--- config.mk ---
export PLATFORM = ihp-sg13g2
export DESIGN_NAME = controle_redimensionamento
export DESIGN_NICKNAME = d
export VERILOG_FILES = /design/src/rtl/controle_redimensionamento.sv
export SDC_FILE = /design/constraint.sdc
export NUM_CORES = 1
export LEC_CHECK = 0
export ABC_AREA = 1
export ABC_CLOCK_PERIOD_IN_PS = 3200
export BUFFER_PORTS_ARGS = -buffer_cell sg13g2_buf_2
export CAP_MARGIN = 20
export CELL_PAD_IN_SITES_DETAIL_PLACEMENT = 0
export CELL_PAD_IN_SITES_GLOBAL_PLACEMENT = 1
export CORE_ASPECT_RATIO = 1.4
export CORE_MARGIN = 20
export CORE_UTILIZATION = 41
export DETAILED_ROUTE_END_ITERATION = 6
export PLACE_DENSITY_LB_ADDON = 0.1
export SLEW_MARGIN = 20
export SYNTH_ARGS = -nofsm -noshare
export SYNTH_HDL_FRONTEND = slang
export SYNTH_SLANG_ARGS = --single-unit
--- constraint.sdc ---
create_clock -name clk -period 3.2 [get_ports clk]
set_clock_uncertainty 0.15 [all_clocks]
set_input_delay 0.32 -clock clk [delete_from_list [all_inputs] [get_ports clk]]
set_output_delay 0.32 -clock clk [all_outputs]
set_load 0.01 [all_outputs]
--- src/rtl/controle_redimensionamento.sv ---
// Sequencer for the image-scaling engines: blanks the framebuffer, releases one
// engine, forwards its memory ports to the shared ROM/RAM and watches for done.
module controle_redimensionamento #(
    parameter int N_ENG    = 4,
    parameter int RAM_SIZE = 307200,
    parameter int TIMEOUT  = 1048575
) (
    input  logic                 clk,
    input  logic                 reset,
    input  logic                 start,
    input  logic [1:0]           op_sel,
    input  logic                 zoom_in,
    input  logic [N_ENG-1:0]     eng_done,
    input  logic [N_ENG*15-1:0]  eng_rom_addr,
    input  logic [N_ENG-1:0]     eng_ram_wren,
    input  logic [N_ENG*19-1:0]  eng_ram_addr,
    input  logic [N_ENG*8-1:0]   eng_ram_data,
    output logic [N_ENG-1:0]     eng_reset,
    output logic                 zoom_out,
    output logic [14:0]          rom_addr_out,
    output logic                 ram_wren_out,
    output logic [18:0]          ram_addr_out,
    output logic [7:0]           ram_data_out,
    output logic                 busy,
    output logic                 done,
    output logic                 error,
    output logic [1:0]           active_op
);
    typedef enum logic [2:0] {
        IDLE, CLEAR, LAUNCH, RUN, DONE_ST, ERROR_ST
    } state_t;

    localparam logic [18:0]      CNT_LAST = 19'(RAM_SIZE - 1);
    localparam logic [19:0]      WD_LAST  = 20'(TIMEOUT - 1);
    localparam logic [N_ENG-1:0] ONE      = N_ENG'(1);

    state_t      state;
    logic [18:0] cnt;
    logic [19:0] wd;
    logic        op_ok;

    logic [N_ENG-1:0][14:0] rom_a;
    logic [N_ENG-1:0][18:0] ram_a;
    logic [N_ENG-1:0][7:0]  ram_d;

    for (genvar i = 0; i < N_ENG; i++) begin : g_unpack
        assign rom_a[i] = eng_rom_addr[i*15 +: 15];
        assign ram_a[i] = eng_ram_addr[i*19 +: 19];
        assign ram_d[i] = eng_ram_data[i*8 +: 8];
    end

    assign op_ok = (int'(op_sel) < N_ENG);

    always_ff @(posedge clk) begin
        if (reset) begin
            state        <= IDLE;
            cnt          <= '0;
            wd           <= '0;
            eng_reset    <= '1;
            zoom_out     <= 1'b0;
            rom_addr_out <= '0;
            ram_wren_out <= 1'b0;
            ram_addr_out <= '0;
            ram_data_out <= '0;
            busy         <= 1'b0;
            done         <= 1'b0;
            error        <= 1'b0;
            active_op    <= '0;
        end else begin
            case (state)
                IDLE, DONE_ST, ERROR_ST: begin
                    ram_wren_out <= 1'b0;
                    if (start) begin
                        done <= 1'b0;
                        if (op_ok) begin
                            state     <= CLEAR;
                            cnt       <= '0;
                            active_op <= op_sel;
                            zoom_out  <= zoom_in;
                            busy      <= 1'b1;
                            error     <= 1'b0;
                        end else begin
                            state <= ERROR_ST;
                            error <= 1'b1;
                        end
                    end
                end
                CLEAR: begin
                    ram_wren_out <= 1'b1;
                    ram_addr_out <= cnt;
                    ram_data_out <= 8'h00;
                    // counter parks on the last address instead of wrapping
                    if (cnt == CNT_LAST) state <= LAUNCH;
                    else                 cnt   <= cnt + 19'd1;
                end
                LAUNCH: begin
                    ram_wren_out <= 1'b0;
                    eng_reset    <= ~(ONE << active_op);
                    wd           <= '0;
                    state        <= RUN;
                end
                RUN: begin
                    // forward even on the done cycle so the engine's last write lands
                    rom_addr_out <= rom_a[active_op];
                    ram_wren_out <= eng_ram_wren[active_op];
                    ram_addr_out <= ram_a[active_op];
                    ram_data_out <= ram_d[active_op];
                    wd           <= wd + 20'd1;
                    if (eng_done[active_op]) begin
                        state     <= DONE_ST;
                        done      <= 1'b1;
                        busy      <= 1'b0;
                        eng_reset <= '1;
                    end else if (wd == WD_LAST) begin
                        state     <= ERROR_ST;
                        error     <= 1'b1;
                        busy      <= 1'b0;
                        eng_reset <= '1;
                    end
                end
                default: state <= IDLE;
            endcase
        end
    end
endmodule

### After elaboration in Yosys (flattened, before gate mapping)

Index checks and enable logic that the tools add are counted.
Widths: inputs -> output; s select.

| storage, ports and cells | value |
|---|---|
| flip-flop bits (word level) | 95 |
| bits in latches | 0 |
| memory bits (writable) | 0 |
| memory bits (read-only) | 0 |
| input port bits | 182 |
| output and inout bits | 53 |
| logic and storage cells | 82 |
| memories | 0 |

| operators by class | value |
|---|---|
| add/sub/neg operators | 2 |
| multiply operators | 0 |
| divide/modulo/power cells | 0 |
| order comparisons | 1 |
| equality and inequality tests | 14 |
| shift-type cells | 1 |
| multiplexer cells | 35 |
| bitwise logic cells | 1 |
| reductions and logical operators | 15 |

Operator list:

| operator | count |
|---|---|
| $pmux 19 s2 | 2 |
| $mux 19 | 3 |
| $pmux 20 s2 | 1 |
| $bmux 19 s2 | 1 |
| $bmux 15 s2 | 1 |
| $add 20x1->20 const B | 1 |
| $eq 20x20->1 const B | 1 |
| $add 19x1->19 const B | 1 |
| $eq 19x19->1 const B | 1 |
| $bmux 8 s2 | 1 |
| $pmux 8 s2 | 1 |
| $mux 15 | 1 |
| $mux 3 | 4 |
| $ne 2x2->1 const B | 6 |
| $pmux 3 s4 | 1 |
| $reduce_and 3->1 | 4 |
| $mux 1 | 9 |
| $mux 4 | 2 |
| $mux 8 | 1 |
| $pmux 4 s2 | 1 |
| $reduce_bool 2->1 | 4 |
| $eq 3x2->1 const B | 2 |
| $eq 3x3->1 const B | 2 |
| $pmux 1 s2 | 3 |
| 13 further kinds | 15 |

### Longest topological paths before layout

Gate-level depths: netlist of run 1.

| depth | value |
|---|---|
| depth in word-level cells | 4 |
| mapped depth | 11 |

### Least setup slack after synthesis of run 1

OpenSTA, ideal clock, no wires.

| timing path | value |
|---|---|
| kind | register -> register |
| start | register wd[1] |
| end | register wd[19] |
| setup time | 120 ps |
| arrival time | 1,090 ps |
| required time | 2,930 ps |
| setup slack | 1,841 ps |
| stages on the path, launching flop included | 11 |
| buffers on the path | 1 |
| cell sequence | dfrbpq_1 -> nand3_1 -> buf_4 -> nor3_2 -> nand2_2 -> nor2b_2 -> nand2_2 -> nor3_2 -> nand3_1 -> nor2b_1 -> nor2_2 |

| on the way | value |
|---|---|
| longest elaborated chain between the ends | 2 |

Ends and longest elaborated chain:

| element | RTL line | RTL |
|---|---|---|
| start, declared | 39 | `logic [19:0] wd;` |
| start signal, assigned | 108 | `wd <= wd + 20'd1;` |
| $add 20x1->20 | 108 |  |
| $pmux 20 s2 | 70 | `case (state)` |

Every way passes these cells.
A chain may end at the register's enable or synchronous reset.

### Final worst setup path of run 1

| timing path | value |
|---|---|
| start | register state[2] |
| end | register wd[15] |

| on the way | value |
|---|---|
| longest elaborated chain between the ends | 2 |
| elaborated cells between the ends (all ways) | 4 |
| classes of those cells | 2 x eq/ne; 1 x mux; 1 x reduce/logical |

Ends and longest elaborated chain:

| element | RTL line | RTL |
|---|---|---|
| start, declared | 37 | `state_t state;` |
| start signal, assigned | 56 | `state <= IDLE;` |
| start signal, assigned | 76 | `state <= CLEAR;` |
| start signal, assigned | 83 | `state <= ERROR_ST;` |
| $eq 3x2->1 | 70 |  |
| $pmux 20 s2 or $reduce_bool 2->1 (tied branches) | - |  |

Parallel ways exist; a longest one is shown, timed or not.

==> impl_metrics.tcl, run 1 <==
set metrics [dict create \
    ys_warn_count 1 \
    pwr-share-clk_pct 29.6 \
    dpl_cell_area_um2 12600 \
    num-nets-final 1194 \
    rows 47 \
    grt.busiest_layer "Metal2" \
    ios 235 \
    vdd_drop_max_uv 5940 \
    period_needed_ns 1.88 \
    worstPathRequired_ns 3.21 \
    ant_nets 0 \
    setup-violations-final 0 \
    gp_congestion 0.642 \
    power_frac_comb_pct 21.2 \
    critical_path_class "flip-flop to flip-flop" \
    routed_wl_um 29200 \
    htreeDepth 4 \
    hp-class "input port to flip-flop" \
    start_util_pct 42.2 \
    clkLatencyLatePin_ns 0.30 \
    hold_ws_ns 0.0544 \
    status "finished, violations left" \
    grt_pass1_vias 6028 \
    synthToLayoutAreaGrowth_pct 37.2 \
    path_clk_slew_ns 0.03 \
    ys_types 29 \
    antenna_found_initial 0 \
    dr.pass1.iters 4 \
    start_kind "flip-flop" \
    final-hold-violation-count 0 \
    drv_fanout 1 \
    drv_cap 0 \
    syn_inst 656 \
    coreArea_um2 23000 \
    die_w_um 170 \
    post_layout_nonfiller_instances 1011 \
    p_total_mw 3.72 \
    metal2_usage_pct 27.4 \
    critPathMaxFanout 8 \
    syn_avg_cell_area_um2 14.8 \
    fin_crit_sh_pct 58.6 \
    ys.flop_type "dfrbpq_1" \
    pre_cts_slack_ns 1.36 \
    tap_cells 0 \
    slowest_delay_ns 0.21 \
    p_per_area_nw_per_um2 279 \
    grt-ovfl-total 0 \
    critical_path_arrival_ns 1.89 \
    post_drt_wl_per_cell_um 28.9 \
    grt_use_total_pct 10.6 \
    max_freq_mhz 533 \
    cts_tree "built" \
    critPathSlowestCell "nor2_2" \
    finalWorstSetupSlack_ns 1.32 \
    postLayoutCellArea_um2 13300 \
    p_int_mw 2.81 \
    hold_buffers 0 \
    multi_input_area_um2 4430 \
    grt_max_degree 17 \
    drive_gt1_share_pct 27.4 \
    metal3_usage_pct 16.1 \
    cts_sinks 95 \
    placed_cells 993 \
    cts_resized 0 \
    p_sw_mw 0.909 \
    maxSlewHeadroom_pct 84.8 \
    drc_errors 0 \
    cts_max_path_buffers 2 \
    violations "fanout limit" \
    synth_seq_area_share_pct 47.9 \
    finalCoreUtilization_pct 57.9 \
    grtUsagemetal4_pct 0.171 \
    rsz0062_at_grt "no" \
    grt_first_pass_wirelength_um 43500 \
    port-buffer-count 234 \
    via_per_inst 5.80 \
    cp_common_cell "buf_1" \
    drv_slew 0 \
    cts_buffers 17 \
    synthesis.area_um2 9720 \
    drtIter0Drc 364 \
    worst_pin_slew_ns 0.382 \
    power_frac_seq_pct 49.2 \
    p_leak_nw 666 \
    crit_path_end_kind "flip-flop" \
    setup_tns_ns 0 \
    dp_hpwl_um 24900 \
    ys_ff_latch 95 \
    crit_chain "inv_1, nand2_1, nor2_2, buf_1, buf_1, buf_1, buf_1, nand2_1, a221oi_1" \
    n_antenna_cell 0 \
    postCtsSetupBuffers 0 \
    p_sw_share_pct 24.5 \
    via_count 5862 \
    num-fill-cells 1354 \
    seq_area_um2 4650 \
    clockRootBuffer "buf_8" \
    die_h_um 222 \
    dieArea_um2 37800 \
]
-- area by class of cell --
class / count / area share (%)
Clock inverter: 1 / 0.0408
Clock buffer: 17 / 5.62
Sequential cell: 95 / 34.9
Multi-Input combinational cell: 463 / 33.2
Inverter: 52 / 2.18
Tie cell: 95 / 5.17
Timing Repair Buffer: 288 / 18.9
-- cell usage after synthesis, types with 2 or more instances --
library cell,n,area share (%)
dfrbpq_1,95,48
nand2_1,91,6.8
nor2_1,57,4.3
a21oi_1,51,4.8
o21ai_1,51,4.8
a22oi_1,50,5.6
inv_1,50,2.8
a221oi_1,49,7.3
buf_1,42,3.1
nor3_1,26,2.4
nor2b_1,22,2.1
nand3_1,15,1.4
a21o_1,11,1.4
nand2_2,8,0.90
nor2_2,8,0.90
nand4_1,7,0.78
nand2b_1,4,0.37
nor3_2,4,0.67
and2_1,2,0.19
buf_2,2,0.19
nand2b_2,2,0.30
nor2b_2,2,0.26
-- power groups by stage --
stage | logic, mW | clock network, mW | registers (mW)
floorplan | 0.433 | 0 | 1.84
global placement | 0.769 | 0 | 1.84
detailed placement | 0.781 | 0 | 1.84
CTS | 0.785 | 1.12 | 1.83
global route | 0.874 | 1.17 | 1.84
finish | 0.786 | 1.10 | 1.83
-- state kept, by name (all words and copies together), names as in the netlist --
name,flops
zoom_out,1
ram_data_out,8
busy,1
eng_reset,4
active_op,2
state,3
cnt,19
done,1
error,1
ram_addr_out,19
wd,20
ram_wren_out,1
rom_addr_out,15
-- worst max-delay path: cells and delay by family (launching register included) --
family	cells	cell delay, ns
AO/OA/AOI/OAI	1	0.14
buffers and inverters	5	0.84
flip-flops	1	0.19
AND/OR/NAND/NOR	3	0.43
-- worst paths after layout --
path	cells after the start	startpoint	to	slack, ns
setup / recovery	9	state[2]	wd[15]	1.32
hold / removal	2	reset	busy	0.05
setup reg to reg	9	state[2]	wd[15]	1.32
hold reg to reg	2	cnt[13]	cnt[13]	0.16
-- logic make-up (layout without fill, tap and decap cells) --
family,count (synthesis),in the layout,share of synthesized area [%]
AOI/OAI and AO/OA,212,212,23.9
buffers and inverters,97,358,6.46
DFF,95,95,47.9
other,1,95,0.0747
and+or+nand+nor,251,251,21.7
-- metal layers --
layer / wire length [um] / share of wire (%)
Metal3: 12900 / 44
Metal2: 15600 / 53
Metal5: 0 / 0
Metal4: 785 / 2.7
-- cell usage in the layout, fill, tap and decap left out --
| master | instances |
|---|---|
| a22oi_1 | 50 |
| nor4_1 | 1 |
| nand2_2 | 8 |
| a21o_1 | 11 |
| buf_1 | 54 |
| nor3_1 | 26 |
| nand4_1 | 7 |
| and2_1 | 2 |
| dfrbpq_1 | 95 |
| a21oi_1 | 51 |
| nand2b_2 | 2 |
| nand2b_1 | 4 |
| nor2_1 | 57 |
| nor2b_2 | 2 |
| buf_2 | 234 |
| inv_1 | 51 |
| nand3b_1 | 1 |
| nand3_1 | 15 |
| nor3_2 | 4 |
| o21ai_1 | 51 |
| nor2b_1 | 22 |
| inv_4 | 1 |
| buf_8 | 1 |
| a221oi_1 | 49 |
| and3_1 | 1 |
| nor2_2 | 8 |
| buf_16 | 16 |
| tiehi | 95 |
| inv_2 | 1 |
| nand2_1 | 91 |
Note: power is estimated with default switching activity, not from simulation.
==> run 2: changes to the inputs <==
Settings changed: ABC_CLOCK_PERIOD_IN_PS 3200 to 1700, CORE_UTILIZATION 41 to 34.
Clock period 3.2 ns to 1.7 ns, I/O delays scaled along.
==> run 2 against run 1 <==
The flow still finishes with violations (fanout limit). Combinational power increased by 110%. Clock power increased by 90%. Core utilization decreased by 7.6 points. Worst setup slack got worse by 1.3 ns. Critical path type unchanged. Critical endpoint is now ram_addr_out[11].
==> impl_metrics.tcl, run 2 (synthesis results as in run 1) <==
set metrics [dict create \
    p_total_mw 7.16 \
    coreArea_um2 28000 \
    synthToLayoutAreaGrowth_pct 45.1 \
    hold_depth 3 \
    num-nets-final 1247 \
    grt_max_degree 17 \
    crit-reg2reg-capture "ram_addr_out[11]" \
    die_w_um 183 \
    dieArea_um2 43900 \
    drv_fanout 1 \
    fin_crit_sh_pct 95.8 \
    post_drt_wl_per_cell_um 30.1 \
    final_common_cell "buf_2" \
    regMostFlops "wd" \
    multi_input_area_um2 4430 \
    n_antenna_cell 0 \
    grt_first_pass_wirelength_um 46600 \
    antenna_found_initial 0 \
    ios 235 \
    finalCoreUtilization_pct 50.3 \
    critPathMaxFanout 8 \
    worstPathRequired_ns 1.66 \
    grt_pass1_vias 6198 \
    final-hold-violation-count 0 \
    start_util_pct 34.7 \
    largest_reg_flops 20 \
    dr.pass1.iters 4 \
    max_freq_mhz 614 \
    drtIter0Drc 373 \
    cts_sinks 95 \
    hold_ws_ns 0.0136 \
    violations "fanout limit" \
    cts_buffers 17 \
    clkLatencyLatePin_ns 0.30 \
    crit_path_end_kind "flip-flop" \
    ant_nets 0 \
    port-buffer-count 234 \
    cts_tree "built" \
    gp_congestion 0.615 \
    maxSlewHeadroom_pct 88.4 \
    start_kind "flip-flop" \
    grt_use_total_pct 9.72 \
    path_clk_slew_ns 0.03 \
    cts_max_path_buffers 2 \
    drive_gt1_share_pct 27.2 \
    dpl_cell_area_um2 12700 \
    min_from "eng_rom_addr[9]" \
    p_sw_share_pct 24.8 \
    reg2reg_from "active_op[0]" \
    hp-class "input port to flip-flop" \
    postLayoutCellArea_um2 14100 \
    worst_pin_slew_ns 0.291 \
    clockRootBuffer "buf_8" \
    dp_hpwl_um 26700 \
    critical_path_arrival_ns 1.58 \
    p_int_mw 5.38 \
    setup-violations-final 0 \
    whs_endpoint "rom_addr_out[9]" \
    power_frac_comb_pct 22.6 \
    via_count 6107 \
    final_cell_mix "242 x buf_2, 95 x dfrbpq_1, 95 x tiehi" \
    drv_cap 0 \
    via_per_inst 5.74 \
    r2r_cells 7 \
    period_needed_ns 1.63 \
    status "finished, violations left" \
    routed_wl_um 32000 \
    pwr-share-clk_pct 29.2 \
    tap_cells 0 \
    p_sw_mw 1.78 \
    htreeDepth 4 \
    drv_slew 0 \
    seq_area_um2 4650 \
    rows 52 \
    largest_registers "wd (20), cnt (19), ram_addr_out (19)" \
    drc_errors 0 \
    vdd_drop_max_uv 5660 \
    die_h_um 240 \
    p_leak_nw 944 \
    p_per_area_nw_per_um2 508 \
    rsz0062_at_grt "yes" \
    power_frac_seq_pct 48.2 \
    grt-ovfl-total 0 \
    r2r_slack_ns 0.07 \
    num-fill-cells 1685 \
    critical_path_class "flip-flop to flip-flop" \
]
-- run 2: cell count changes in the layout (fill, tap and decap cells not counted), sizes merged --
cell | previous run | this run
dlygate4sd3 | 0 | 38
buf | 305 | 320
-- run 2: worst max-delay path by stage --
stage                      start  depth (start not counted)  slack [ns]               end
floorplan                  wd[1]                         10        0.34            wd[19]
global placement    active_op[1]                          6       0.002  ram_addr_out[11]
detailed placement  active_op[1]                          6        0.02  ram_addr_out[11]
CTS                 active_op[1]                          6       0.008  ram_addr_out[11]
global route        active_op[0]                          7      -0.001  ram_addr_out[11]
finish              active_op[0]                          7        0.07  ram_addr_out[11]
-- run 2: power by group through the flow --
stage / Combinational, mW / Sequential [mW] / Clock, mW
finish: 1.62 / 3.45 / 2.09
global route: 1.79 / 3.47 / 2.22
CTS: 1.61 / 3.45 / 2.14
detailed placement: 1.53 / 3.48 / 0
global placement: 1.52 / 3.48 / 0
floorplan: 0.816 / 3.46 / 0
-- run 2: worst max-delay path, stage by stage (launching register included) --
cell and delay, ns:
dfrbpq_1 0.23, inv_1 0.07, nor2_1 0.15, buf_2 0.18
inv_1 0.12, o21ai_1 0.14, a221oi_1 0.12, a221oi_1 0.27
-- run 2: layout make-up --
cell class                 instances  share of cell area, %
clock buffer                      17                   5.32
clock inverter                     1                 0.0386
inverter                          52                   2.06
multi-input combinational        463                   31.5
sequential                        95                   33.0
tie                               95                   4.89
timing repair buffer             341                   23.2
-- run 2: per-layer routing --
| layer | track usage [%] | up-vias | wire length, um |
|---|---|---|---|
| Metal1 | - | 3133 | - |
| Metal2 | 26.6 | 2821 | 18100 |
| Metal3 | 13.4 | 153 | 12700 |
| Metal5 | 0 | - | 0 |
| Metal4 | 0.530 | 0 | 1240 |
-- run 2: timing repair --
item,CTS,global route
hold buffers,38,0
resized for setup,0,7
setup buffers,0,1
setup endpoints to repair,0,10
hold endpoints to repair,20,0
-- run 2: metrics by stage --
stage	instances	TNS, ns	setup WS [ns]
after floorplan	750	0	0.341
after CTS	1063	0	0.00822
after global routing	1064	-0.00102	-0.00102
final	1064	0	0.0719
after detailed placement	1007	0	0.0162
after global placement	1007	0	0.00207
